Note: the PDK is modified. The flow below ran on IHP SG13G2 with a modified .lib file, in which the cells' delays, pin capacitances and power were randomly rescaled. The results are therefore not those of the original IHP SG13G2. The other PDK files (.lef, .gds, wire RC) are unchanged.

==> config.mk <==
export PLATFORM = ihp-sg13g2
export DESIGN_NAME = pp_write_sequencer_flat
export DESIGN_NICKNAME = d
export VERILOG_FILES = /design/src/rtl/top_pkg.sv /design/src/rtl/pp_write_sequencer_pkg.sv /design/src/rtl/pp_write_sequencer_if.sv /design/src/rtl/pp_write_sequencer.sv /design/src/flat_wrapper.sv
export SDC_FILE = /design/constraint.sdc
export NUM_CORES = 1
export LEC_CHECK = 0
export ABC_AREA = 1
export ABC_CLOCK_PERIOD_IN_PS = 1500
export BUFFER_PORTS_ARGS = -buffer_cell sg13g2_buf_2
export CORE_AREA = 22 22 265 268
export CTS_CLUSTER_DIAMETER = 50
export CTS_CLUSTER_SIZE = 7
export DETAILED_ROUTE_END_ITERATION = 16
export DIE_AREA = 0 0 287 290
export LIB_FILES = /design/modified/sg13g2_stdcell_typ_1p20V_25C.lib
export SLEW_MARGIN = 20
export SYNTH_ARGS = -nofsm -noshare
export SYNTH_HDL_FRONTEND = slang
export SYNTH_SLANG_ARGS = --single-unit
==> constraint.sdc <==
create_clock -name clk -period 1.5 [get_ports clk]
set_input_delay 0 -clock clk [delete_from_list [all_inputs] [get_ports clk]]
set_output_delay 0 -clock clk [all_outputs]
set_load 0.02 [all_outputs]
==> src/rtl/top_pkg.sv <==
// Project-wide constants shared by the datapath blocks.
package top_pkg;
  localparam int TOP_CHUNK_SIZE = 1;
endpackage

==> src/rtl/pp_write_sequencer_pkg.sv <==
// Width helpers shared by the write sequencer and its interface so both derive identical bus sizes.
package pp_write_sequencer_pkg;

  function automatic int module_width(input int width, input int cores_a, input int cores_b);
    return width * top_pkg::TOP_CHUNK_SIZE * cores_a * cores_b;
  endfunction

  function automatic int index_width(input int n);
    return (n > 1) ? $clog2(n) : 1;
  endfunction

endpackage

==> src/rtl/pp_write_sequencer_if.sv <==
// Producer handshake plus ping-pong bank write port of the write sequencer.
interface pp_write_sequencer_if
  import pp_write_sequencer_pkg::*;
#(
  parameter int WIDTH         = 16,
  parameter int NUM_CORES_A   = 2,
  parameter int NUM_CORES_B   = 1,
  parameter int TOTAL_MODULES = 4,
  parameter int COL_X         = 16,
  parameter int TOTAL_INPUT_W = 2
);
  localparam int TOTAL_DEPTH  = COL_X * TOTAL_INPUT_W;
  localparam int MODULE_WIDTH = module_width(WIDTH, NUM_CORES_A, NUM_CORES_B);
  localparam int IN_WIDTH     = MODULE_WIDTH * TOTAL_MODULES;
  localparam int ADDR_WIDTH   = index_width(TOTAL_DEPTH);

  logic                    in_valid;
  logic                    in_ready;
  logic [IN_WIDTH-1:0]     in_data;
  logic                    bank_free;
  logic                    wr_en;
  logic [ADDR_WIDTH-1:0]   wr_addr;
  logic [MODULE_WIDTH-1:0] wr_data;
  logic                    bank_done;
  logic                    flush;

  modport master (
    output in_valid, in_data, bank_free, flush,
    input  in_ready, wr_en, wr_addr, wr_data, bank_done
  );

  modport slave (
    input  in_valid, in_data, bank_free, flush,
    output in_ready, wr_en, wr_addr, wr_data, bank_done
  );
endinterface

==> src/rtl/pp_write_sequencer.sv <==
// Splits each wide projection word into TOTAL_MODULES bank writes, slice 0 first, filling one ping-pong bank.
// First write the cycle after the handshake; in_ready only when idle-accepting or on a last slice with room left.
module pp_write_sequencer
  import pp_write_sequencer_pkg::*;
#(
  parameter int WIDTH         = 16,
  parameter int NUM_CORES_A   = 2,
  parameter int NUM_CORES_B   = 1,
  parameter int TOTAL_MODULES = 4,
  parameter int COL_X         = 16,
  parameter int TOTAL_INPUT_W = 2
) (
  input  logic                 clk,
  input  logic                 rst_n,
  pp_write_sequencer_if.slave  bus
);
  localparam int TOTAL_DEPTH  = COL_X * TOTAL_INPUT_W;
  localparam int MODULE_WIDTH = module_width(WIDTH, NUM_CORES_A, NUM_CORES_B);
  localparam int ADDR_WIDTH   = index_width(TOTAL_DEPTH);
  localparam int SLICE_WIDTH  = index_width(TOTAL_MODULES);

  localparam logic [ADDR_WIDTH-1:0]  LAST_ADDR  = ADDR_WIDTH'(TOTAL_DEPTH - 1);
  localparam logic [SLICE_WIDTH-1:0] LAST_SLICE = SLICE_WIDTH'(TOTAL_MODULES - 1);

  localparam logic [1:0] WAIT_BANK = 2'd0;
  localparam logic [1:0] ACCEPT    = 2'd1;
  localparam logic [1:0] SERIALIZE = 2'd2;

  if (TOTAL_DEPTH % TOTAL_MODULES != 0) begin : g_depth_check
    $error("TOTAL_DEPTH must be a whole number of input words");
  end

  logic [1:0]              state_q, state_d;
  logic [SLICE_WIDTH-1:0]  slice_q, slice_d;
  logic [ADDR_WIDTH-1:0]   cnt_q, cnt_d;
  logic                    in_ready_q, in_ready_d;
  logic                    wr_en_q;
  logic [ADDR_WIDTH-1:0]   wr_addr_q;
  logic [MODULE_WIDTH-1:0] wr_data_q, wr_data_d;
  logic                    bank_done_q, bank_done_d;
  logic [MODULE_WIDTH-1:0] latch_q  [TOTAL_MODULES];
  logic [MODULE_WIDTH-1:0] in_slice [TOTAL_MODULES];
  logic                    hs, load, advance, start, wr_go;

  assign hs = bus.in_valid & in_ready_q;

  always_comb begin
    for (int k = 0; k < TOTAL_MODULES; k++) begin
      in_slice[k] = bus.in_data[k*MODULE_WIDTH +: MODULE_WIDTH];
    end
  end

  // slice_q is the slice on the write port this cycle; cnt_q is the next bank address.
  always_comb begin
    state_d     = state_q;
    slice_d     = slice_q;
    cnt_d       = cnt_q;
    in_ready_d  = 1'b0;
    wr_data_d   = '0;
    bank_done_d = 1'b0;
    load        = 1'b0;
    advance     = 1'b0;
    start       = 1'b0;

    case (state_q)
      WAIT_BANK: begin
        if (bus.bank_free) begin
          state_d    = ACCEPT;
          in_ready_d = 1'b1;
        end
      end
      ACCEPT: begin
        if (hs) begin
          load  = 1'b1;
          start = 1'b1;
        end else begin
          in_ready_d = 1'b1;
        end
      end
      SERIALIZE: begin
        if (slice_q != LAST_SLICE) begin
          advance = 1'b1;
        end else if (hs) begin
          load  = 1'b1;
          start = 1'b1;
        end else if (bank_done_q) begin
          state_d = WAIT_BANK;
        end else begin
          state_d    = ACCEPT;
          in_ready_d = 1'b1;
        end
      end
      default: state_d = WAIT_BANK;
    endcase

    // Ready is offered on the last slice so the next word follows without a bubble.
    if (advance || start) begin
      slice_d     = start ? '0 : slice_q + 1'b1;
      wr_data_d   = start ? in_slice[0] : latch_q[slice_d];
      state_d     = SERIALIZE;
      bank_done_d = (cnt_q == LAST_ADDR);
      cnt_d       = bank_done_d ? '0 : cnt_q + 1'b1;
      in_ready_d  = (slice_d == LAST_SLICE) && !bank_done_d;
    end

    if (bus.flush) begin
      state_d     = WAIT_BANK;
      slice_d     = '0;
      cnt_d       = '0;
      in_ready_d  = 1'b0;
      bank_done_d = 1'b0;
      load        = 1'b0;
      advance     = 1'b0;
      start       = 1'b0;
    end
  end

  assign wr_go = advance | start;

  always_ff @(posedge clk or negedge rst_n) begin
    if (!rst_n) begin
      state_q     <= WAIT_BANK;
      slice_q     <= '0;
      cnt_q       <= '0;
      in_ready_q  <= 1'b0;
      wr_en_q     <= 1'b0;
      wr_addr_q   <= '0;
      wr_data_q   <= '0;
      bank_done_q <= 1'b0;
      for (int k = 0; k < TOTAL_MODULES; k++) begin
        latch_q[k] <= '0;
      end
    end else begin
      state_q     <= state_d;
      slice_q     <= slice_d;
      cnt_q       <= cnt_d;
      in_ready_q  <= in_ready_d;
      wr_en_q     <= wr_go;
      bank_done_q <= bank_done_d;
      if (wr_go) begin
        wr_addr_q <= cnt_q;
        wr_data_q <= wr_data_d;
      end
      if (load) begin
        for (int k = 0; k < TOTAL_MODULES; k++) begin
          latch_q[k] <= in_slice[k];
        end
      end
    end
  end

  assign bus.in_ready  = in_ready_q;
  assign bus.wr_en     = wr_en_q;
  assign bus.wr_addr   = wr_addr_q;
  assign bus.wr_data   = wr_data_q;
  assign bus.bank_done = bank_done_q;

endmodule

==> src/flat_wrapper.sv <==
// flat-port wrapper written by rule: the top's interface ports become plain ports
module pp_write_sequencer_flat import pp_write_sequencer_pkg::*;
#(
  parameter int WIDTH         = 16,
  parameter int NUM_CORES_A   = 2,
  parameter int NUM_CORES_B   = 1,
  parameter int TOTAL_MODULES = 4,
  parameter int COL_X         = 16,
  parameter int TOTAL_INPUT_W = 2
)
  (clk, rst_n, bus_in_valid, bus_in_data, bus_bank_free, bus_flush, bus_in_ready, bus_wr_en, bus_wr_addr, bus_wr_data, bus_bank_done);
  pp_write_sequencer_if #(.WIDTH(WIDTH), .NUM_CORES_A(NUM_CORES_A), .NUM_CORES_B(NUM_CORES_B), .TOTAL_MODULES(TOTAL_MODULES), .COL_X(COL_X), .TOTAL_INPUT_W(TOTAL_INPUT_W)) bus_i ();
  input  logic clk;
  input  logic rst_n;
  input wire logic [$bits(bus_i.in_valid)-1:0] bus_in_valid;
  input wire logic [$bits(bus_i.in_data)-1:0] bus_in_data;
  input wire logic [$bits(bus_i.bank_free)-1:0] bus_bank_free;
  input wire logic [$bits(bus_i.flush)-1:0] bus_flush;
  output wire logic [$bits(bus_i.in_ready)-1:0] bus_in_ready;
  output wire logic [$bits(bus_i.wr_en)-1:0] bus_wr_en;
  output wire logic [$bits(bus_i.wr_addr)-1:0] bus_wr_addr;
  output wire logic [$bits(bus_i.wr_data)-1:0] bus_wr_data;
  output wire logic [$bits(bus_i.bank_done)-1:0] bus_bank_done;
  assign bus_i.in_valid = bus_in_valid;
  assign bus_i.in_data = bus_in_data;
  assign bus_i.bank_free = bus_bank_free;
  assign bus_i.flush = bus_flush;
  assign bus_in_ready = bus_i.in_ready;
  assign bus_wr_en = bus_i.wr_en;
  assign bus_wr_addr = bus_i.wr_addr;
  assign bus_wr_data = bus_i.wr_data;
  assign bus_bank_done = bus_i.bank_done;
  pp_write_sequencer #(.WIDTH(WIDTH), .NUM_CORES_A(NUM_CORES_A), .NUM_CORES_B(NUM_CORES_B), .TOTAL_MODULES(TOTAL_MODULES), .COL_X(COL_X), .TOTAL_INPUT_W(TOTAL_INPUT_W)) u_core (.clk(clk), .rst_n(rst_n), .bus(bus_i));
endmodule
==> ihp-sg13g2_excerpts/config.mk <==
# Excerpt of ihp-sg13g2/config.mk
# A value set with ?= is a default, which the design's own settings replace.
export DONT_USE_CELLS += \
sg13g2_lgcp_1 \
sg13g2_sighold \
sg13g2_slgcp_1 \
sg13g2_dfrbp_2
export IO_PLACER_V ?= Metal2
export IO_PLACER_H ?= Metal3
export MIN_ROUTING_LAYER    ?= Metal2
export MAX_ROUTING_LAYER    ?= Metal5
==> ihp-sg13g2_excerpts/tech.lef <==
# Excerpt of ihp-sg13g2/lef/sg13g2_tech.lef
LAYER Metal1
  TYPE ROUTING ;
  DIRECTION HORIZONTAL ;
  PITCH 0.42 ;
  WIDTH 0.16 ;
END Metal1
LAYER Metal2
  TYPE ROUTING ;
  DIRECTION VERTICAL ;
  PITCH 0.48 ;
  WIDTH 0.20 ;
END Metal2
LAYER Metal3
  TYPE ROUTING ;
  DIRECTION HORIZONTAL ;
  PITCH 0.42 ;
  WIDTH 0.20 ;
END Metal3
LAYER Metal4
  TYPE ROUTING ;
  DIRECTION VERTICAL ;
  PITCH 0.48 ;
  WIDTH 0.20 ;
END Metal4
LAYER Metal5
  TYPE ROUTING ;
  DIRECTION HORIZONTAL ;
  PITCH 0.42 ;
  WIDTH 0.20 ;
END Metal5
# Excerpt of ihp-sg13g2/lef/sg13g2_stdcell.lef
SITE CoreSite
  CLASS CORE ;
  SIZE 0.48 BY 3.78 ;
END CoreSite
==> ihp-sg13g2_excerpts/setRC.tcl <==
# Excerpt of ihp-sg13g2/setRC.tcl
# kohm/um and pF/um, for estimates until the routed wires are extracted.
set_layer_rc -layer Metal2 -resistance 2.53519E-03 -capacitance 1.69121E-04
set_layer_rc -layer Metal3 -resistance 1.54329E-03 -capacitance 1.82832E-04
set_layer_rc -layer Metal4 -resistance 6.31424E-04 -capacitance 1.66454E-04
set_layer_rc -layer Metal5 -resistance 6.84051E-04 -capacitance 8.57431E-05
set_wire_rc -signal -resistance 2.07259E-03 -capacitance 1.73072E-04
set_wire_rc -clock -resistance 2.48603E-03 -capacitance 1.44812E-04
==> ihp-sg13g2_excerpts/modified/cells.lib <==
/* modified .lib: these are not the original PDK's values */
/* An excerpt, not the whole library; the values are the modified ones that the flow read. Cells:
   for some kinds of gate, the type with the most instances after synthesis (run 1). It also covers
   part of the worst setup path after layout (run 1). Some of that path's arcs have their delay
   table, with only the index points near the path's slews and loads. Where several tables fit an
   arc's edges, the slowest sets its delay; tables that set no delay on this path are left out.
   Further tables are examples, with their first few index points only. Everything else is left out.
   */
/* /design/modified/sg13g2_stdcell_typ_1p20V_25C.lib (modified) */
library (sg13g2_stdcell_typ_1p20V_25C) {
  delay_model : table_lookup;
  capacitive_load_unit (1,pf);
  leakage_power_unit : "1pW";
  time_unit : "1ns";
  voltage_unit : "1V";
  nom_voltage : 1.2;
  power_lut_template (POWER_7x7ds1) {
    variable_1 : input_transition_time;
    variable_2 : total_output_net_capacitance;
  }
  lu_table_template (TIMING_DELAY_7x7ds1) {
    variable_1 : input_net_transition;
    variable_2 : total_output_net_capacitance;
  }
  power_lut_template (passive_POWER_7x1ds1) {
    variable_1 : input_transition_time;
  }
  cell (sg13g2_a21oi_1) {
    area : 9.072;
    cell_leakage_power : 208.348;
    pin (Y) {
      direction : "output";
      function : "!((A1*A2)+B1)";
      max_capacitance : 0.3;
      timing () {
        related_pin : "B1";
        timing_sense : negative_unate;
        timing_type : combinational;
        when : "(A1 * !A2)";
        cell_fall (TIMING_DELAY_7x7ds1) {
          index_1 ("0.0186, 0.0966, 0.174");
          index_2 ("0.001, 0.0234, 0.039");
          values ( \
            "0.0191445, 0.0639437, 0.0938088", \
            "0.0378817, 0.10365, 0.136123", \
            "0.0478525, 0.133316, 0.171387" \
          );
        }
      }
      internal_power () {
        related_pin : "B1";
        rise_power (POWER_7x7ds1) {
          index_1 ("0.0186, 0.0966, 0.174");
          index_2 ("0.001, 0.0234, 0.039");
          values ( \
            "0.0034615, 0.00415215, 0.00408844", \
            "0.00336975, 0.00376802, 0.00384215", \
            "0.00360745, 0.00364986, 0.0037417" \
          );
        }
      }
    }
    pin (A1) {
      direction : "input";
      capacitance : 0.00265225;
      rise_capacitance : 0.00262761;
      fall_capacitance : 0.00267689;
    }
    pin (A2) {
      direction : "input";
      capacitance : 0.00268355;
      rise_capacitance : 0.00272432;
      fall_capacitance : 0.00264278;
    }
    pin (B1) {
      direction : "input";
      capacitance : 0.0025329;
      rise_capacitance : 0.00259494;
      fall_capacitance : 0.00247086;
    }
  }
  cell (sg13g2_buf_2) {
    area : 9.072;
    pin (X) {
      direction : "output";
      function : "A";
      max_capacitance : 0.6;
      timing () {
        related_pin : "A";
        timing_sense : positive_unate;
        timing_type : combinational;
        cell_rise (TIMING_DELAY_7x7ds1) {
          index_1 ("0.0186, 0.0966");
          index_2 ("0.0468, 0.078");
          values ( \
            "0.12494, 0.168267", \
            "0.163076, 0.206356" \
          );
        }
      }
    }
    pin (A) {
      direction : "input";
      capacitance : 0.00196444;
      rise_capacitance : 0.00199725;
      fall_capacitance : 0.00193164;
    }
  }
  cell (sg13g2_buf_4) {
    area : 14.5152;
    cell_leakage_power : 630.852;
    pin (X) {
      direction : "output";
      function : "A";
      max_capacitance : 1.2;
    }
    pin (A) {
      direction : "input";
      capacitance : 0.00277661;
      rise_capacitance : 0.0028944;
      fall_capacitance : 0.00265883;
    }
  }
  cell (sg13g2_dfrbpq_1) {
    area : 48.9888;
    cell_leakage_power : 1235.45;
    pin (Q) {
      direction : "output";
      function : "IQ";
      max_capacitance : 0.3;
      timing () {
        related_pin : "CLK";
        timing_sense : non_unate;
        timing_type : rising_edge;
        cell_rise (TIMING_DELAY_7x7ds1) {
          index_1 ("0.0186, 0.0966");
          index_2 ("0.001, 0.0234, 0.039");
          values ( \
            "0.203206, 0.288023, 0.344334", \
            "0.252048, 0.337613, 0.394074" \
          );
        }
      }
    }
    pin (CLK) {
      direction : "input";
      capacitance : 0.00279738;
      rise_capacitance : 0.00299904;
      fall_capacitance : 0.0025621;
      internal_power () {
        rise_power (passive_POWER_7x1ds1) {
          index_1 ("0.0186, 0.0966, 0.174");
          values ( \
            "0.0202156, 0.0195087, 0.019557" \
          );
        }
      }
    }
    pin (D) {
      direction : "input";
      capacitance : 0.00143382;
      rise_capacitance : 0.00142363;
      fall_capacitance : 0.00144402;
    }
    pin (RESET_B) {
      direction : "input";
      capacitance : 0.00513753;
      rise_capacitance : 0.00514756;
      fall_capacitance : 0.00512916;
    }
    ff (IQ,IQN) {
      clear : "RESET_B'";
      clocked_on : "CLK";
      next_state : "D";
    }
  }
  cell (sg13g2_inv_1) {
    area : 5.4432;
    cell_leakage_power : 153.098;
    pin (Y) {
      direction : "output";
      function : "!(A)";
      max_capacitance : 0.3;
      timing () {
        related_pin : "A";
        timing_sense : negative_unate;
        timing_type : combinational;
        cell_fall (TIMING_DELAY_7x7ds1) {
          index_1 ("0.0186, 0.0966");
          index_2 ("0.001, 0.0234");
          values ( \
            "0.0300245, 0.108944", \
            "0.0599231, 0.177953" \
          );
        }
      }
    }
    pin (A) {
      direction : "input";
      capacitance : 0.0030395;
      rise_capacitance : 0.00309435;
      fall_capacitance : 0.00298465;
    }
  }
  cell (sg13g2_mux2_1) {
    area : 18.144;
    cell_leakage_power : 485.288;
    pin (X) {
      direction : "output";
      function : "(!S*A0)+(S*A1)";
      max_capacitance : 0.3;
      timing () {
        related_pin : "A0";
        timing_sense : positive_unate;
        timing_type : combinational;
        cell_rise (TIMING_DELAY_7x7ds1) {
          index_1 ("0.0186, 0.0966, 0.174");
          index_2 ("0.001, 0.0234");
          values ( \
            "0.0902045, 0.170837", \
            "0.130753, 0.211765", \
            "0.158346, 0.240378" \
          );
        }
      }
      internal_power () {
        related_pin : "S";
        rise_power (POWER_7x7ds1) {
          index_1 ("0.0186, 0.0966");
          index_2 ("0.001, 0.0234");
          values ( \
            "0.0122536, 0.0127674", \
            "0.0121303, 0.0126181" \
          );
        }
      }
    }
    pin (A0) {
      direction : "input";
      capacitance : 0.00247469;
      rise_capacitance : 0.00251248;
      fall_capacitance : 0.00243689;
    }
    pin (A1) {
      direction : "input";
      capacitance : 0.0025673;
      rise_capacitance : 0.00260494;
      fall_capacitance : 0.00252966;
    }
    pin (S) {
      direction : "input";
      capacitance : 0.00449478;
      rise_capacitance : 0.00453597;
      fall_capacitance : 0.00445359;
    }
  }
  cell (sg13g2_nand2_1) {
    area : 7.2576;
    cell_leakage_power : 158.429;
    pin (Y) {
      direction : "output";
      function : "!(A*B)";
      max_capacitance : 0.3;
      timing () {
        related_pin : "A";
        timing_sense : negative_unate;
        timing_type : combinational;
        cell_rise (TIMING_DELAY_7x7ds1) {
          index_1 ("0.0186, 0.0966");
          index_2 ("0.001, 0.0234, 0.039");
          values ( \
            "0.0318052, 0.121604, 0.182134", \
            "0.0611878, 0.181318, 0.244007" \
          );
        }
      }
    }
    pin (A) {
      direction : "input";
      capacitance : 0.00253962;
      rise_capacitance : 0.00257632;
      fall_capacitance : 0.00250291;
    }
    pin (B) {
      direction : "input";
      capacitance : 0.00262075;
      rise_capacitance : 0.00272451;
      fall_capacitance : 0.00251698;
    }
  }
  cell (sg13g2_nor2_1) {
    area : 7.2576;
    cell_leakage_power : 151.75;
    pin (Y) {
      direction : "output";
      function : "!(A+B)";
      max_capacitance : 0.3;
      timing () {
        related_pin : "A";
        timing_sense : negative_unate;
        timing_type : combinational;
        cell_fall (TIMING_DELAY_7x7ds1) {
          index_1 ("0.0966, 0.174");
          index_2 ("0.001, 0.0234");
          values ( \
            "0.0529798, 0.126944", \
            "0.0685083, 0.163404" \
          );
        }
      }
    }
    pin (A) {
      direction : "input";
      capacitance : 0.00288865;
      rise_capacitance : 0.00286157;
      fall_capacitance : 0.00291572;
    }
    pin (B) {
      direction : "input";
      capacitance : 0.00277311;
      rise_capacitance : 0.00284313;
      fall_capacitance : 0.00270307;
    }
  }
  cell (sg13g2_o21ai_1) {
    area : 9.072;
    cell_leakage_power : 157.034;
    pin (Y) {
      direction : "output";
      function : "!((A1+A2)*B1)";
      max_capacitance : 0.3;
      timing () {
        related_pin : "A1";
        timing_sense : negative_unate;
        timing_type : combinational;
        cell_rise (TIMING_DELAY_7x7ds1) {
          index_1 ("0.0186, 0.0966, 0.174");
          index_2 ("0.001, 0.0234");
          values ( \
            "0.0655047, 0.219154", \
            "0.0934413, 0.250911", \
            "0.111606, 0.27809" \
          );
        }
      }
    }
    pin (A1) {
      direction : "input";
      capacitance : 0.00320297;
      rise_capacitance : 0.00329097;
      fall_capacitance : 0.00311497;
    }
    pin (A2) {
      direction : "input";
      capacitance : 0.00317357;
      rise_capacitance : 0.00335116;
      fall_capacitance : 0.00299598;
    }
    pin (B1) {
      direction : "input";
      capacitance : 0.00304915;
      rise_capacitance : 0.00313464;
      fall_capacitance : 0.00296366;
    }
  }
}
# results with the modified .lib
## Word-level counts from Yosys, hierarchy flattened

Index checks and enable logic that the tools add are counted.

| operators by class | value |
|---|---|
| add/sub/neg operators | 2 |
| order comparisons | 1 |
| eq/ne operators | 9 |
| mux-type cells | 35 |
| bitwise gates (word level) | 3 |
| reductions and logical operators | 6 |

Operator list:

| cell | count |
|---|---|
| $mux 32 | 4 |
| $bmux 32 s2 | 1 |
| $mux 1 | 16 |
| $mux 2 | 8 |
| $mux 5 | 3 |
| $ne 4x4->1 const B | 2 |
| $pmux 2 s3 | 1 |
| $add 5x1->5 const B | 1 |
| $eq 5x5->1 const B | 1 |
| $eq 2x2->1 const B | 2 |
| $ne 4x3->1 const B | 1 |
| $reduce_and 4->1 | 1 |
| $ge 3x3->1 const B | 1 |
| $ne 3x2->1 const B | 1 |
| $not 2->3 | 1 |
| $pmux 1 s3 | 1 |
| $add 2x1->2 const B | 1 |
| $eq 2x1->1 const B | 1 |
| $logic_not 2->1 | 1 |
| $ne 2x2->1 const B | 1 |
| $pmux 1 s2 | 1 |
| $reduce_bool 2->1 | 1 |
| $and 1x1->1 | 1 |
| $logic_and 1x1->1 | 1 |
| other kinds (3) | 3 |

| storage, ports and cells | value |
|---|---|
| flip-flop bits (word level) | 177 |
| bits of input ports | 133 |
| output and inout port bits | 40 |
| word-level logic and storage cells | 68 |

## Logic depth before layout (Yosys ltp)

Gate-level depths: netlist (run 1).

| logic depth | value |
|---|---|
| word-level depth | 11 |
| mapped depth | 14 |
| gate-level depth less buffers | 11 |

## Worst setup path before layout (run 1)

Ideal clock, no wire load.

| timing path | value |
|---|---|
| path type | register to register |
| start point | reg u_core.in_ready_q (netlist: u_core.bus.in_ready) |
| end point | reg u_core.wr_data_q[5] (netlist: u_core.bus.wr_data[5]) |
| setup time | 0.157 ns |
| data arrival time | 1.219 ns |
| data required time | 1.343 ns |
| slack | 0.123 ns |
| cell stages (with the launch flop) | 13 |
| path buffers | 4 |
| period minus slack after synthesis | 1.377 ns |
| path through | dfrbpq_1 -> inv_1 -> nor2b_1 -> nor2b_2 -> buf_8 -> nand2_2 -> buf_4 -> inv_8 -> nor2_2 -> buf_8 -> buf_8 -> a22oi_1 -> inv_2 |

| on the way | value |
|---|---|
| word-level cells in the longest chain between the ends | 11 |
| elaborated cells on any way between the ends | 14 |
| classes of those cells | 10 x mux; 3 x bitwise; 1 x reduce/logical |

RTL lines:

| what | line | source |
|---|---|---|
| from (decl) | pp_write_sequencer.sv:36 | `logic in_ready_q, in_ready_d;` |
| from (signal assigned) | pp_write_sequencer.sv:137 | `in_ready_q <= in_ready_d;` |
| $and 1x1->1 * | pp_write_sequencer.sv:45 | `assign hs = bus.in_valid & in_ready_q;` |
| $mux 1 * | pp_write_sequencer.sv:73, pp_write_sequencer.sv:83 |  |
| $mux 1 | pp_write_sequencer.sv:81 | `if (slice_q != LAST_SLICE) begin` |
| $pmux 1 s2 * | pp_write_sequencer.sv:65 | `case (state_q)` |
| $mux 2 | pp_write_sequencer.sv:98 | `slice_d = start ? '0 : slice_q + 1'b1;` |
| $not 2->3 (implied by the code) | pp_write_sequencer.sv:99 | `wr_data_d = start ? in_slice[0] : latch_q[slice_d];` |
| $bmux 32 s2 | pp_write_sequencer.sv:99 |  |
| $mux 32 (implied by the code) (2 in series) | pp_write_sequencer.sv:99 |  |
| $mux 32 | pp_write_sequencer.sv:99 |  |
| $mux 32 | pp_write_sequencer.sv:97 | `if (advance \|\| start) begin` |
| to (signal assigned) | pp_write_sequencer.sv:142 | `wr_data_q <= wr_data_d;` |
| to (decl) | pp_write_sequencer.sv:39 | `logic [MODULE_WIDTH-1:0] wr_data_q, wr_data_d;` |

Mark *: on every way between the ends. The rest lies on a longest branch, timed or not. The select of a mux whose other input is x is not followed.
A chain may end at the register's enable or synchronous reset.

## Final worst setup path (run 1)

| timing path | value |
|---|---|
| start point | reg u_core.state_q[1] |
| end point | reg u_core.wr_data_q[24] (netlist: u_core.bus.wr_data[24]) |

| on the way | value |
|---|---|
| word-level cells in the longest chain between the ends | 9 |
| elaborated cells on any way between the ends | 15 |
| classes of those cells | 2 x eq/ne; 10 x mux; 2 x bitwise; 1 x reduce/logical |

RTL lines:

| what | line | source |
|---|---|---|
| from (decl) | pp_write_sequencer.sv:33 | `logic [1:0] state_q, state_d;` |
| from (signal assigned) | pp_write_sequencer.sv:134 | `state_q <= state_d;` |
| $eq 2x2->1 or $eq 2x1->1 (tied branches) | pp_write_sequencer.sv:65 |  |
| $pmux 1 s2 | pp_write_sequencer.sv:65 |  |
| $mux 2 | pp_write_sequencer.sv:98 |  |
| $not 2->3 (implied by the code) | pp_write_sequencer.sv:99 |  |
| $bmux 32 s2 | pp_write_sequencer.sv:99 |  |
| $mux 32 (implied by the code) (2 in series) | pp_write_sequencer.sv:99 |  |
| $mux 32 | pp_write_sequencer.sv:99 |  |
| $mux 32 | pp_write_sequencer.sv:97 |  |

Parallel ways exist; a longest one is shown, timed or not. The select of a mux whose other input is x is not followed.

## The excerpt's cells in the synthesized netlist (run 1)

Cells by type:

| cell type | count | total area (um^2) |
|---|---|---|
| dfrbpq_1 | 177 | 8671.0 |
| a21oi_1 | 155 | 1406.2 |
| inv_1 | 88 | 479.0 |
| nand2_1 | 84 | 609.6 |
| nor2_1 | 82 | 595.1 |
| mux2_1 | 69 | 1251.9 |
| o21ai_1 | 68 | 616.9 |
| buf_4 | 21 | 304.8 |
| buf_2 | 18 | 163.3 |
| types not in the excerpt (18) | 89 | 1039.2 |
| total | 851 | 15137.1 |

## Cell delays on the worst setup path of the routed design (run 1)

Extracted parasitics: loads include the wires, and delays are computed at the effective capacitance, not at the whole load.

| launch | value |
|---|---|
| path type | register to register |
| launch clock arrival | 0.3272 ns |

Arcs:

| cell type | pins | transitions | input wire delay (ns) | input transition (ns) | load (pF) | arc delay (ns) | output arrival (ns) |
|---|---|---|---|---|---|---|---|
| dfrbpq_1 | CLK -> Q | rise -> rise | 0.0000 | 0.0280 | 0.0073 | 0.2330 | 0.5602 |
| inv_1 | A -> Y | rise -> fall | 0.0001 | 0.0520 | 0.0058 | 0.0635 | 0.6238 |
| nor2_2 | B -> Y | fall -> rise | 0.0000 | 0.0446 | 0.0128 | 0.0786 | 0.7024 |
| buf_1 | A -> X | rise -> rise | 0.0001 | 0.0738 | 0.0107 | 0.1007 | 0.8032 |
| nor2b_2 | B_N -> Y | rise -> rise | 0.0002 | 0.0525 | 0.0086 | 0.1209 | 0.9243 |
| inv_1 | A -> Y | rise -> fall | 0.0001 | 0.0584 | 0.0092 | 0.0814 | 1.0057 |
| nor2_2 | A -> Y | fall -> rise | 0.0000 | 0.0614 | 0.0160 | 0.1025 | 1.1083 |
| buf_4 | A -> X | rise -> rise | 0.0003 | 0.0884 | 0.0411 | 0.1395 | 1.2481 |
| buf_2 | A -> X | rise -> rise | 0.0005 | 0.0568 | 0.0647 | 0.1663 | 1.4149 |
| nor2_1 | A -> Y | rise -> fall | 0.0029 | 0.1370 | 0.0034 | 0.0704 | 1.4882 |
| a21oi_1 | B1 -> Y | fall -> rise | 0.0000 | 0.0445 | 0.0034 | 0.0581 | 1.5463 |
| a21oi_1 | B1 -> Y | rise -> fall | 0.0000 | 0.0497 | 0.0044 | 0.0346 | 1.5810 |
| inv_1 | A -> Y | fall -> rise | 0.0000 | 0.0444 | 0.0020 | 0.0453 | 1.6264 |

| end of the path | value |
|---|---|
| data arrival time | 1.6264 ns |
| data required time | 1.6795 ns |
| slack | 0.0531 ns |

# results with the modified .lib
==> run_summary.xml, run 1 <==
<?xml version="1.0" encoding="UTF-8"?>
<metrics>
  <group name="final_layout">
    <metric name="final-instance-count-excl-fill" unit="">1332</metric>
    <metric name="area_growth" unit="%">40.68</metric>
    <metric name="finish.net_count" unit="">1452</metric>
    <metric name="antenna-diode-count" unit="">0</metric>
    <metric name="postLayoutCellArea" unit="µm²">21300</metric>
    <metric name="layout-drive-gt1-share" unit="%">24.10</metric>
    <metric name="final_util" unit="%">36.24</metric>
  </group>
  <group name="die">
    <metric name="die_h" unit="µm">290</metric>
    <metric name="boundaryPins" unit="">173</metric>
    <metric name="die-area" unit="µm²">83230</metric>
    <metric name="core_region_area" unit="µm²">58760</metric>
    <metric name="well_tap_count" unit="">0</metric>
    <metric name="initial_utilization" unit="%">25.76</metric>
    <metric name="placement_rows" unit="">64</metric>
    <metric name="die_w" unit="µm">287</metric>
  </group>
  <group name="drt">
    <metric name="via_per_inst" unit="">5.637</metric>
    <metric name="num_vias" unit="">7508</metric>
    <metric name="route.metal4.wl" unit="µm">887</metric>
    <metric name="final_antenna_net_count" unit="">0</metric>
    <metric name="drt_iter0_markers" unit="">343</metric>
    <metric name="detailedRoute.firstPassIterationCount" unit="">4</metric>
    <metric name="drt-wirelength-per-cell" unit="µm">29.85</metric>
    <metric name="route.metal3.wl" unit="µm">17270</metric>
    <metric name="wl_metal2" unit="µm">21610</metric>
    <metric name="route.detailed.drc" unit="">0</metric>
    <metric name="wirelength" unit="µm">39760</metric>
  </group>
  <group name="synth">
    <metric name="yosysMostFrequentCell" unit="">dfrbpq_1</metric>
    <metric name="yosysTopAreaCell" unit="">dfrbpq_1</metric>
    <metric name="postSynthRegisterBits" unit="">177</metric>
    <metric name="synthesis.yosys.warnings" unit="">1</metric>
    <metric name="most_used_flip_flop_cell_after_synthesis" unit="">dfrbpq_1</metric>
    <metric name="synthDominantCellAreaShare" unit="%">57.28</metric>
    <metric name="synth_comb_area_leader" unit="">compound AO/OA/AOI/OAI gates</metric>
    <metric name="post_synth_main_area_contributors" unit="">dfrbpq_1 57%, a21oi_1 9.3%, mux2_1 8.3%, o21ai_1 4.1%, nand2_1 4.0%</metric>
    <metric name="synth_compound_area_share" unit="%">14.43</metric>
    <metric name="mappedNetlistArea" unit="µm²">15140</metric>
    <metric name="synth_simple_gate_area_share" unit="%">11.45</metric>
    <metric name="synth_top_cells_by_count" unit="">177 x dfrbpq_1, 155 x a21oi_1, 88 x inv_1, 84 x nand2_1, 82 x nor2_1</metric>
    <metric name="netlist_instances" unit="">851</metric>
    <metric name="synth.avg_cell_area" unit="µm²">17.79</metric>
    <metric name="muxShareOfSynthArea" unit="%">8.271</metric>
    <metric name="xor_xnor_share_of_the_synthesized_area" unit="%">0</metric>
    <metric name="synth_cell_types" unit="">27</metric>
    <metric name="mappedNetlistNets" unit="">984</metric>
    <metric name="synth_sequential_area_ratio" unit="%">57.28</metric>
  </group>
  <group name="sta">
    <metric name="layout_worst_path_cycle_share" unit="%">96.46</metric>
    <metric name="max_fanout_violation_count" unit="">1</metric>
    <metric name="totalNegativeSetupSlack" unit="ns">0</metric>
    <metric name="finalSetupViolCount" unit="">0</metric>
    <metric name="worst_pin_slew" unit="ns">0.2369</metric>
    <metric name="timing_max_transition_violations_final" unit="">0</metric>
    <metric name="slew-limit-headroom" unit="%">90.55</metric>
    <metric name="clock.fmax" unit="MHz">691.1</metric>
    <metric name="grt_setup_unrepaired" unit="">yes</metric>
    <metric name="post_route_skew" unit="ns">0.005230</metric>
    <metric name="report.final.hold_viol_count" unit="">0</metric>
    <metric name="timing.final.crit_period" unit="ns">1.447</metric>
  </group>
  <group name="power_and_ir_drop">
    <metric name="worst_ir_drop_vdd" unit="µV">16480</metric>
    <metric name="power_per_cell_area" unit="nW/µm²">1178</metric>
    <metric name="power_leakage" unit="µW">4.989</metric>
  </group>
  <group name="cts">
    <metric name="tritoncts.num_buffers" unit="">49</metric>
    <metric name="cts_htree_levels" unit="">5</metric>
    <metric name="ctsLongestPathBuffers" unit="">3</metric>
    <metric name="clkLatencyLatePin" unit="ns">0.33</metric>
    <metric name="tritoncts" unit="">done</metric>
    <metric name="cts.sinks" unit="">177</metric>
    <metric name="clkTransAtPathRegs" unit="ns">0.03</metric>
    <metric name="cts_root_buf" unit="">buf_8</metric>
  </group>
  <group name="critical_path">
    <metric name="cp.arrival" unit="ns">1.63</metric>
    <metric name="required" unit="ns">1.68</metric>
    <metric name="critPathLaunchType" unit="">register</metric>
    <metric name="critPathKind" unit="">reg -&gt; reg</metric>
    <metric name="crit_path_max_fanout" unit="">8</metric>
    <metric name="reg2regPathDepth" unit="">12</metric>
    <metric name="worst_setup_path_end_kind" unit="">register</metric>
  </group>
  <group name="placed_design">
    <metric name="dp_hpwl" unit="µm">31050</metric>
    <metric name="gp_congestion" unit="">0.5445</metric>
    <metric name="numPlacedInstances" unit="">1135</metric>
    <metric name="detailed_place.area" unit="µm²">17230</metric>
    <metric name="portBuffers" unit="">172</metric>
  </group>
  <group name="global_routing">
    <metric name="first_global_vias" unit="">8033</metric>
    <metric name="grt_usage" unit="%">6.275</metric>
    <metric name="number_of_antenna_violations_at_the_first_check_in_global_routing" unit="">0</metric>
    <metric name="grt.overflow.total" unit="">0</metric>
    <metric name="grt_first_pass_wirelength" unit="µm">58640</metric>
    <metric name="maximum_number_of_pins_on_one_net_before_global_route_repair" unit="">17</metric>
  </group>
  <group name="status">
    <metric name="outcome" unit="">finished with violations</metric>
    <metric name="violated_checks" unit="">fanout limit</metric>
  </group>
  <group name="min_path">
    <metric name="hold_class" unit="">in -&gt; async</metric>
  </group>
  <group name="flow_run">
    <metric name="drv.max_cap_violation_count" unit="">0</metric>
  </group>
</metrics>
[metal layers]
metal,GRT usage [%],part of all wire [%],vias to the layer above
Metal1,-,-,3892
Metal2,15.64,54,3474
Metal3,10.00,43,142
Metal4,0,2.2,0
Metal5,0,0,-
[logic make-up after synthesis]
| kind of cell | count (synthesis) |
|---|---|
| muxes | 69 |
| buffers and inverters | 148 |
| DFF | 177 |
| AOI/OAI and AO/OA | 237 |
| and+or+nand+nor | 220 |
[final cells by class]
| cell class | instances | area (µm²) |
|---|---|---|
| fill | 3688 | 37460 |
| sequential | 177 | 8676 |
| timing repair buffer | 471 | 5282 |
| multi-input combinational | 526 | 5195 |
| clock buffer | 49 | 1504 |
| inverter | 94 | 557.0 |
| clock inverter | 15 | 81.65 |
[sequential cells by signal, indices dropped and copies added (netlist names)]
register              flops
u_core.cnt_q              5
u_core.bus.wr_en          1
u_core.bus.bank_done      1
u_core.bus.in_ready       1
u_core.state_q            2
u_core.latch_q          128
u_core.bus.wr_addr        5
u_core.bus.wr_data       32
u_core.slice_q            2
[placed cells by master (no fill, tap or decap), drive strengths merged]
master,count
nand3b,2
nand2b,2
o21ai,68
a21oi,157
nand4,1
dfrbpq,177
buf,390
inv,109
nor3,3
nor2,86
a21o,1
a22oi,11
nor2b,34
dlygate4sd3,130
nand2,90
mux2,69
nand3,2
[stage by stage]
| step | hold WS (ns) | setup WS, ns | power (µW) |
|---|---|---|---|
| CTS | 0.07407 | 0.001036 | 25110 |
| global route | 0.07500 | -0.06781 | 25680 |
| floorplan | 0.07408 | 0.1233 | 17030 |
| finish | 0.07894 | 0.05310 | 25090 |
| global placement | 0.1854 | 0.01816 | 18110 |
| detailed placement | 0.1874 | -0.03520 | 18160 |
[report_power, final]
| group | internal, µW | switching (µW) | total [µW] |
|---|---|---|---|
| clock network | 5190 | 1460 | 6650 |
| registers | 15100 | 444 | 15500 |
| logic | 1840 | 1100 | 2930 |
| total | 22100 | 3000 | 25100 |
[worst max-delay path: stages, from the launching register on]
cell and delay, ns:
dfrbpq_1 0.23, inv_1 0.06, nor2_2 0.08, buf_1 0.10
nor2b_2 0.12, inv_1 0.08, nor2_2 0.10, buf_4 0.14
buf_2 0.17, nor2_1 0.07, a21oi_1 0.06, a21oi_1 0.03
inv_1 0.05
[path summary, 6_finish.rpt]
path	from	slack [ns]	to
setup / recovery	u_core.state_q[1]$_DFFE_PN0P_	0.05	u_core.bus.wr_data[24]$_DFFE_PN0P_
hold / removal	rst_n	0.08	u_core.latch_q[48]$_DFFE_PN0P_
setup reg to reg	u_core.state_q[1]$_DFFE_PN0P_	0.05	u_core.bus.wr_data[24]$_DFFE_PN0P_
hold reg to reg	u_core.cnt_q[4]$_DFFE_PN0P_	0.36	u_core.cnt_q[4]$_DFFE_PN0P_
max in group asynchronous	rst_n	0.86	u_core.latch_q[46]$_DFFE_PN0P_
min in group clk	bus_in_valid	0.20	u_core.latch_q[56]$_DFFE_PN0P_
[what timing repair did]
| action | 4_1_cts | 5_1_grt |
|---|---|---|
| gates resized for setup | 3 | 70 |
| endpoints found under the hold margin | 161 | 0 |
| hold buffers | 130 | 0 |
| endpoints found under the setup margin | 11 | 121 |
| pin swaps | 0 | 7 |
| setup buffers | 0 | 3 |
No activity file was read; power rests on OpenSTA's default activity.
==> run 2, diff against run 1 <==
Settings changed: CORE_AREA 22 22 265 268 to 22 22 209 212, DIE_AREA 0 0 287 290 to 0 0 231 234, PLACE_DENSITY set to 0.66.
# results with the modified .lib
==> run 2 against run 1 <==
  * The flow still finishes with violations (fanout limit)
  * Worst hold slack worse by 0.050 ns
  * Core utilization increased by 24 points
  * Cell count down 0.30%
  * Die area fell by 35%
  * Sequential share of layout area increased by 0.25 points
  * First-iteration DRC count is 13% lower
  * Critical path type unchanged
  * Largest cell class unchanged
==> run_summary.xml, run 2 (synthesis gave the netlist of run 1 again) <==
<?xml version="1.0" encoding="UTF-8"?>
<metrics>
  <group name="drt">
    <metric name="wirelength" unit="µm">36020</metric>
    <metric name="final_antenna_net_count" unit="">0</metric>
    <metric name="num_vias" unit="">7336</metric>
    <metric name="route.detailed.drc" unit="">0</metric>
    <metric name="via_per_inst" unit="">5.524</metric>
    <metric name="drt-wirelength-per-cell" unit="µm">27.13</metric>
    <metric name="drt_iter0_markers" unit="">297</metric>
    <metric name="detailedRoute.firstPassIterationCount" unit="">4</metric>
  </group>
  <group name="critical_path">
    <metric name="cpMaxStageDelayCell" unit="">dfrbpq_1</metric>
    <metric name="timing.reg2reg.setup_slack" unit="ns">0.04</metric>
    <metric name="cp_cell_sequence" unit="">inv_1, nor2_2, a21oi_2, buf_1, o21ai_1, buf_4, buf_1, buf_1, buf_1, nand2_1, a22oi_1, a22oi_1, inv_2</metric>
    <metric name="critPathKind" unit="">reg -&gt; reg</metric>
    <metric name="critPathLaunchType" unit="">register</metric>
    <metric name="slowest_delay" unit="ns">0.23</metric>
    <metric name="crit-reg2reg-capture" unit="">u_core.bus.wr_data[5]$_DFFE_PN0P_</metric>
    <metric name="reg2regPathDepth" unit="">13</metric>
    <metric name="required" unit="ns">1.68</metric>
    <metric name="crit_path_frequent_cell" unit="">buf_1</metric>
    <metric name="crit_path_max_fanout" unit="">5</metric>
    <metric name="worst_setup_path_end_kind" unit="">register</metric>
    <metric name="cp.arrival" unit="ns">1.64</metric>
    <metric name="critical_path.reg2reg.startpoint" unit="">u_core.state_q[1]$_DFFE_PN0P_</metric>
  </group>
  <group name="status">
    <metric name="violated_checks" unit="">fanout limit</metric>
    <metric name="outcome" unit="">finished with violations</metric>
  </group>
  <group name="global_routing">
    <metric name="grt_first_pass_wirelength" unit="µm">54080</metric>
    <metric name="grt.overflow.total" unit="">0</metric>
    <metric name="grt_usage" unit="%">8.779</metric>
    <metric name="maximum_number_of_pins_on_one_net_before_global_route_repair" unit="">17</metric>
    <metric name="number_of_antenna_violations_at_the_first_check_in_global_routing" unit="">0</metric>
    <metric name="first_global_vias" unit="">7840</metric>
  </group>
  <group name="die">
    <metric name="boundaryPins" unit="">173</metric>
    <metric name="die-area" unit="µm²">54050</metric>
    <metric name="die_h" unit="µm">234</metric>
    <metric name="die_w" unit="µm">231</metric>
    <metric name="placement_rows" unit="">50</metric>
    <metric name="well_tap_count" unit="">0</metric>
    <metric name="initial_utilization" unit="%">42.89</metric>
    <metric name="core_region_area" unit="µm²">35290</metric>
  </group>
  <group name="sta">
    <metric name="hold_slack" unit="ns">0.02850</metric>
    <metric name="slew-limit-headroom" unit="%">90.78</metric>
    <metric name="worst_pin_slew" unit="ns">0.2312</metric>
    <metric name="totalNegativeSetupSlack" unit="ns">0</metric>
    <metric name="post_route_skew" unit="ns">0.004564</metric>
    <metric name="timing_max_transition_violations_final" unit="">0</metric>
    <metric name="grt_setup_unrepaired" unit="">yes</metric>
    <metric name="timing.final.crit_period" unit="ns">1.457</metric>
    <metric name="clock.fmax" unit="MHz">686.3</metric>
    <metric name="max_fanout_violation_count" unit="">1</metric>
    <metric name="report.final.hold_viol_count" unit="">0</metric>
    <metric name="layout_worst_path_cycle_share" unit="%">97.14</metric>
    <metric name="finalSetupViolCount" unit="">0</metric>
  </group>
  <group name="cts">
    <metric name="clkTransAtPathRegs" unit="ns">0.03</metric>
    <metric name="cts_htree_levels" unit="">5</metric>
    <metric name="cts.sinks" unit="">177</metric>
    <metric name="tritoncts" unit="">done</metric>
    <metric name="cts_root_buf" unit="">buf_8</metric>
    <metric name="clkLatencyLatePin" unit="ns">0.33</metric>
    <metric name="ctsLongestPathBuffers" unit="">3</metric>
    <metric name="tritoncts.num_buffers" unit="">49</metric>
  </group>
  <group name="min_path">
    <metric name="min_path_cells" unit="">4</metric>
    <metric name="holdPathEnd" unit="">u_core.bus.in_ready$_DFF_PN0_</metric>
    <metric name="min-delay-start" unit="">bus_bank_free</metric>
    <metric name="hold_class" unit="">in -&gt; reg</metric>
  </group>
  <group name="final_layout">
    <metric name="num-fill-cells" unit="">1796</metric>
    <metric name="seq_area" unit="µm²">8673</metric>
    <metric name="multi_input_area" unit="µm²">5207</metric>
    <metric name="finish.net_count" unit="">1448</metric>
    <metric name="antenna-diode-count" unit="">0</metric>
    <metric name="layout.cells.most_common" unit="">buf_2</metric>
    <metric name="area_growth" unit="%">39.77</metric>
    <metric name="layout-drive-gt1-share" unit="%">23.80</metric>
    <metric name="top_register" unit="">u_core.latch_q</metric>
    <metric name="final_cell_mix" unit="">213 x buf_2, 176 x dfrbpq_1, 154 x a21oi_1</metric>
    <metric name="largest_reg_flops" unit="">128</metric>
  </group>
  <group name="power_and_ir_drop">
    <metric name="worst_ir_drop_vdd" unit="µV">13450</metric>
    <metric name="power_per_cell_area" unit="nW/µm²">1179</metric>
    <metric name="power_leakage" unit="µW">2.124</metric>
  </group>
  <group name="flow_run">
    <metric name="drv.max_cap_violation_count" unit="">0</metric>
  </group>
  <group name="placed_design">
    <metric name="dp_hpwl" unit="µm">26480</metric>
    <metric name="gp_congestion" unit="">0.5538</metric>
    <metric name="portBuffers" unit="">172</metric>
  </group>
</metrics>
[run 2: cell types whose count changed in the layout (fill, tap and decap cells not counted), moves of 3 or more]
| cell | before | now |
|---|---|---|
| buf_8 | 43 | 35 |
| buf_4 | 13 | 19 |
| inv_2 | 5 | 2 |
| nor2b_1 | 29 | 26 |
| nor2b_2 | 5 | 8 |
[run 2: layout make-up]
type | instances | area share (%)
multi-input combinational | 526 | 24.61
inverter | 94 | 2.633
clock inverter | 15 | 0.3859
clock buffer | 49 | 7.109
timing repair buffer | 467 | 24.27
sequential | 177 | 40.99
[run 2: worst max-delay path: cells and delay by family, from the launching register on]
family          cells  cell delay [ns]
buf+inv             7             0.55
compound gates      4             0.37
simple gates        2             0.16
flops               1             0.23
[run 2: power breakdown]
group / internal (µW) / switching, µW
logic: 1810 / 1050
clock network: 5190 / 1420
registers: 15100 / 419
[run 2: layer usage]
metal   global-route usage, %  up-vias  wire length, µm
Metal1                      -     3888                -
Metal3                  14.02      144            16010
Metal5                      0        -               12
Metal4                      0        4              806
Metal2                  22.01     3300            19200
[run 2: per-stage QoR]
| stage | cell area [µm²] | std cells | utilization [%] | power, µW | worst slack (ns) |
|---|---|---|---|---|---|
| global placement | 17090 | 1119 | 48.42 | 18010 | -0.04106 |
| CTS | 20870 | 1318 | 59.15 | 24960 | 0.0009183 |
| floorplan | 15140 | 851 | - | 17030 | 0.1233 |
| detailed placement | 17090 | 1119 | 48.42 | 18070 | -0.08845 |
| finish | 21160 | 1328 | 59.95 | 24940 | 0.04292 |
| global route | 21160 | 1328 | 59.95 | 25520 | -0.04209 |
[run 2: repair_timing]
item / 4_1_cts / 5_1_grt
pin swaps: 1 / 2
resized for setup: 12 / 57
setup endpoints to repair: 84 / 54
hold endpoints to repair: 162 / 0
setup buffers: 4 / 10
hold buffers: 131 / 0
[run 2: how the worst max path moves through the flow]
stage                                        from                            endpoint  cells after the start
global route        u_core.state_q[1]$_DFFE_PN0P_   u_core.bus.wr_data[6]$_DFFE_PN0P_                     13
finish              u_core.state_q[1]$_DFFE_PN0P_   u_core.bus.wr_data[5]$_DFFE_PN0P_                     13
detailed placement  u_core.bus.in_ready$_DFF_PN0_      u_core.latch_q[89]$_DFFE_PN0P_                      8
floorplan           u_core.bus.in_ready$_DFF_PN0_   u_core.bus.wr_data[5]$_DFFE_PN0P_                     12
CTS                 u_core.state_q[1]$_DFFE_PN0P_  u_core.bus.wr_data[14]$_DFFE_PN0P_                     10
global placement    u_core.slice_q[0]$_DFFE_PN0P_  u_core.bus.wr_data[17]$_DFFE_PN0P_                     11
==> run 3, diff against run 2 <==
Settings changed: ABC_CLOCK_PERIOD_IN_PS 1500 to 1400.
Clock period 1.5 ns to 1.4 ns, I/O delays scaled along.
# results with the modified .lib
==> run 3 against run 2 <==
  * The flow finishes with violations (fanout limit, setup timing)
  * Maximum frequency is 2.4% higher
  * Wire length is 0.27% higher
  * Clock skew is 0.0014 ns higher
  * Cell count is 2.0% higher
  * Count of clock-buffer cells in the layout stayed put
  * Cell area is 3.7% higher
  * Register-to-register slack worse by 0.07 ns
  * Critical path depth is 1 lower
  * Critical path type unchanged
==> run_summary.xml, run 3 (synthesis gave the netlist of run 1 again) <==
<?xml version="1.0" encoding="UTF-8"?>
<metrics>
  <group name="sta">
    <metric name="timing_max_transition_violations_final" unit="">0</metric>
    <metric name="slew-limit-headroom" unit="%">90.74</metric>
    <metric name="finalSetupViolCount" unit="">9</metric>
    <metric name="post_route_skew" unit="ns">0.006008</metric>
    <metric name="final.setup.worst_slack" unit="ns">-0.02298</metric>
    <metric name="report.final.hold_viol_count" unit="">0</metric>
    <metric name="max_fanout_violation_count" unit="">1</metric>
    <metric name="totalNegativeSetupSlack" unit="ns">-0.07432</metric>
    <metric name="timing.final.crit_period" unit="ns">1.423</metric>
    <metric name="clock.fmax" unit="MHz">702.8</metric>
    <metric name="worst_pin_slew" unit="ns">0.2321</metric>
    <metric name="grt_setup_unrepaired" unit="">yes</metric>
    <metric name="layout_worst_path_cycle_share" unit="%">101.6</metric>
  </group>
  <group name="die">
    <metric name="die-area" unit="µm²">54050</metric>
    <metric name="initial_utilization" unit="%">42.89</metric>
    <metric name="die_w" unit="µm">231</metric>
    <metric name="boundaryPins" unit="">173</metric>
    <metric name="placement_rows" unit="">50</metric>
    <metric name="well_tap_count" unit="">0</metric>
    <metric name="die_h" unit="µm">234</metric>
    <metric name="core_region_area" unit="µm²">35290</metric>
  </group>
  <group name="placed_design">
    <metric name="portBuffers" unit="">172</metric>
    <metric name="gp_congestion" unit="">0.5506</metric>
    <metric name="numPlacedInstances" unit="">1130</metric>
    <metric name="dp_hpwl" unit="µm">26150</metric>
  </group>
  <group name="global_routing">
    <metric name="grt_first_pass_wirelength" unit="µm">54010</metric>
    <metric name="grt_usage" unit="%">8.764</metric>
    <metric name="number_of_antenna_violations_at_the_first_check_in_global_routing" unit="">0</metric>
    <metric name="first_global_vias" unit="">7697</metric>
    <metric name="maximum_number_of_pins_on_one_net_before_global_route_repair" unit="">17</metric>
    <metric name="grt.overflow.total" unit="">0</metric>
  </group>
  <group name="final_layout">
    <metric name="seq_area" unit="µm²">8675</metric>
    <metric name="layout-drive-gt1-share" unit="%">28.06</metric>
    <metric name="multi_input_area" unit="µm²">5316</metric>
    <metric name="layout.cells.most_common" unit="">buf_2</metric>
    <metric name="finish.net_count" unit="">1474</metric>
    <metric name="final_cell_mix" unit="">219 x buf_2, 175 x dfrbpq_1, 146 x a21oi_1</metric>
    <metric name="num-fill-cells" unit="">1765</metric>
    <metric name="top_register" unit="">u_core.latch_q</metric>
    <metric name="area_growth" unit="%">44.90</metric>
    <metric name="final-instance-count-excl-fill" unit="">1354</metric>
    <metric name="antenna-diode-count" unit="">0</metric>
    <metric name="largest_reg_flops" unit="">128</metric>
    <metric name="final_util" unit="%">62.15</metric>
  </group>
  <group name="power_and_ir_drop">
    <metric name="worst_ir_drop_vdd" unit="µV">19990</metric>
    <metric name="power_per_cell_area" unit="nW/µm²">1223</metric>
    <metric name="power_leakage" unit="µW">2.052</metric>
  </group>
  <group name="critical_path">
    <metric name="crit_path_frequent_cell" unit="">buf_2</metric>
    <metric name="cpMaxStageDelayCell" unit="">dfrbpq_1</metric>
    <metric name="slowest_delay" unit="ns">0.24</metric>
    <metric name="required" unit="ns">1.56</metric>
    <metric name="critPathLaunchType" unit="">register</metric>
    <metric name="cp_cell_sequence" unit="">buf_2, nor2_2, buf_2, a21oi_2, inv_4, nor2_2, buf_4, buf_2, a21oi_1, nand2_1, a21oi_1, o21ai_1</metric>
    <metric name="crit_path_max_fanout" unit="">8</metric>
    <metric name="cp.arrival" unit="ns">1.59</metric>
    <metric name="worst_setup_path_end_kind" unit="">register</metric>
    <metric name="critPathKind" unit="">reg -&gt; reg</metric>
  </group>
  <group name="drt">
    <metric name="highest_layer" unit="">Metal4</metric>
    <metric name="drt-wirelength-per-cell" unit="µm">26.68</metric>
    <metric name="num_vias" unit="">7450</metric>
    <metric name="via_per_inst" unit="">5.502</metric>
    <metric name="route.detailed.drc" unit="">0</metric>
    <metric name="wl_metal2" unit="µm">19350</metric>
    <metric name="final_antenna_net_count" unit="">0</metric>
    <metric name="route.metal4.wl" unit="µm">964</metric>
    <metric name="drt_iter0_markers" unit="">298</metric>
    <metric name="detailedRoute.firstPassIterationCount" unit="">5</metric>
    <metric name="route.metal3.wl" unit="µm">15810</metric>
    <metric name="wirelength" unit="µm">36120</metric>
  </group>
  <group name="status">
    <metric name="outcome" unit="">finished with violations</metric>
    <metric name="violated_checks" unit="">fanout limit, setup timing</metric>
  </group>
  <group name="cts">
    <metric name="tritoncts.num_buffers" unit="">49</metric>
    <metric name="cts_htree_levels" unit="">5</metric>
    <metric name="ctsLongestPathBuffers" unit="">3</metric>
    <metric name="clkTransAtPathRegs" unit="ns">0.03</metric>
    <metric name="cts_root_buf" unit="">buf_8</metric>
    <metric name="clkLatencyLatePin" unit="ns">0.33</metric>
    <metric name="cts.sinks" unit="">177</metric>
    <metric name="tritoncts" unit="">done</metric>
  </group>
  <group name="flow_run">
    <metric name="drv.max_cap_violation_count" unit="">0</metric>
  </group>
  <group name="min_path">
    <metric name="hold_class" unit="">in -&gt; reg</metric>
  </group>
</metrics>
==> run 3: worst paths after layout <==
check	start	end	cells past startpoint	slack [ns]
max reg2reg	u_core.state_q[1]$_DFFE_PN0P_	u_core.bus.wr_data[9]$_DFFE_PN0P_	12	-0.02
max	u_core.state_q[1]$_DFFE_PN0P_	u_core.bus.wr_data[9]$_DFFE_PN0P_	12	-0.02
min reg2reg	u_core.cnt_q[4]$_DFFE_PN0P_	u_core.cnt_q[4]$_DFFE_PN0P_	2	0.36
min in group asynchronous	rst_n	u_core.latch_q[11]$_DFFE_PN0P_	2	0.15
min	bus_bank_free	u_core.state_q[0]$_DFFE_PN0P_	4	0.03
max in group asynchronous	rst_n	u_core.latch_q[122]$_DFFE_PN0P_	4	0.81
==> run 3: metal layers <==
layer	global-route usage (%)	vias up
Metal1	-	3942
Metal2	22.03	3351
Metal3	13.89	157
Metal4	0.08175	0
Metal5	0	-
==> run 3: worst max-delay path, delay by kind of cell (launching register included) <==
| family | cells | cell delay [ns] |
|---|---|---|
| buf+inv | 5 | 0.52 |
| simple gates | 3 | 0.21 |
| compound gates | 4 | 0.27 |
| flops | 1 | 0.24 |
==> run 3: stage by stage <==
| stage | instance area, µm² | hold slack [ns] | total power, µW | setup WS (ns) |
|---|---|---|---|---|
| 2_1_floorplan | 15140 | 0.07408 | 18240 | 0.02328 |
| 3_3_place_gp | 17210 | 0.1871 | 19310 | -0.06243 |
| 4_1_cts | 21130 | 0.01076 | 26770 | -0.007365 |
| 3_5_place_dp | 17210 | 0.1859 | 19360 | -0.1097 |
| 5_1_grt | 21930 | 0.01613 | 27480 | -0.1331 |
| 6_report | 21930 | 0.03287 | 26830 | -0.02298 |
==> run 3: repair_timing <==
action                                 CTS  global route
hold buffers                           130             0
endpoints found under the hold margin  161             0
pin swaps                                3            20
gates resized for setup                 26           124
setup endpoints to repair              132           104
setup buffers                           14            23
==> run 3: report_power, final <==
part | internal (µW) | switching, µW
clock network | 5560 | 1530
logic | 2020 | 1130
registers | 16100 | 454
==> run 3: layout make-up <==
cell class	instances	share of cell area, %
Timing Repair Buffer	493	26.40
Multi-Input combinational cell	526	24.24
Clock buffer	49	6.857
Clock inverter	15	0.3722
Inverter	94	2.581
Sequential cell	177	39.55
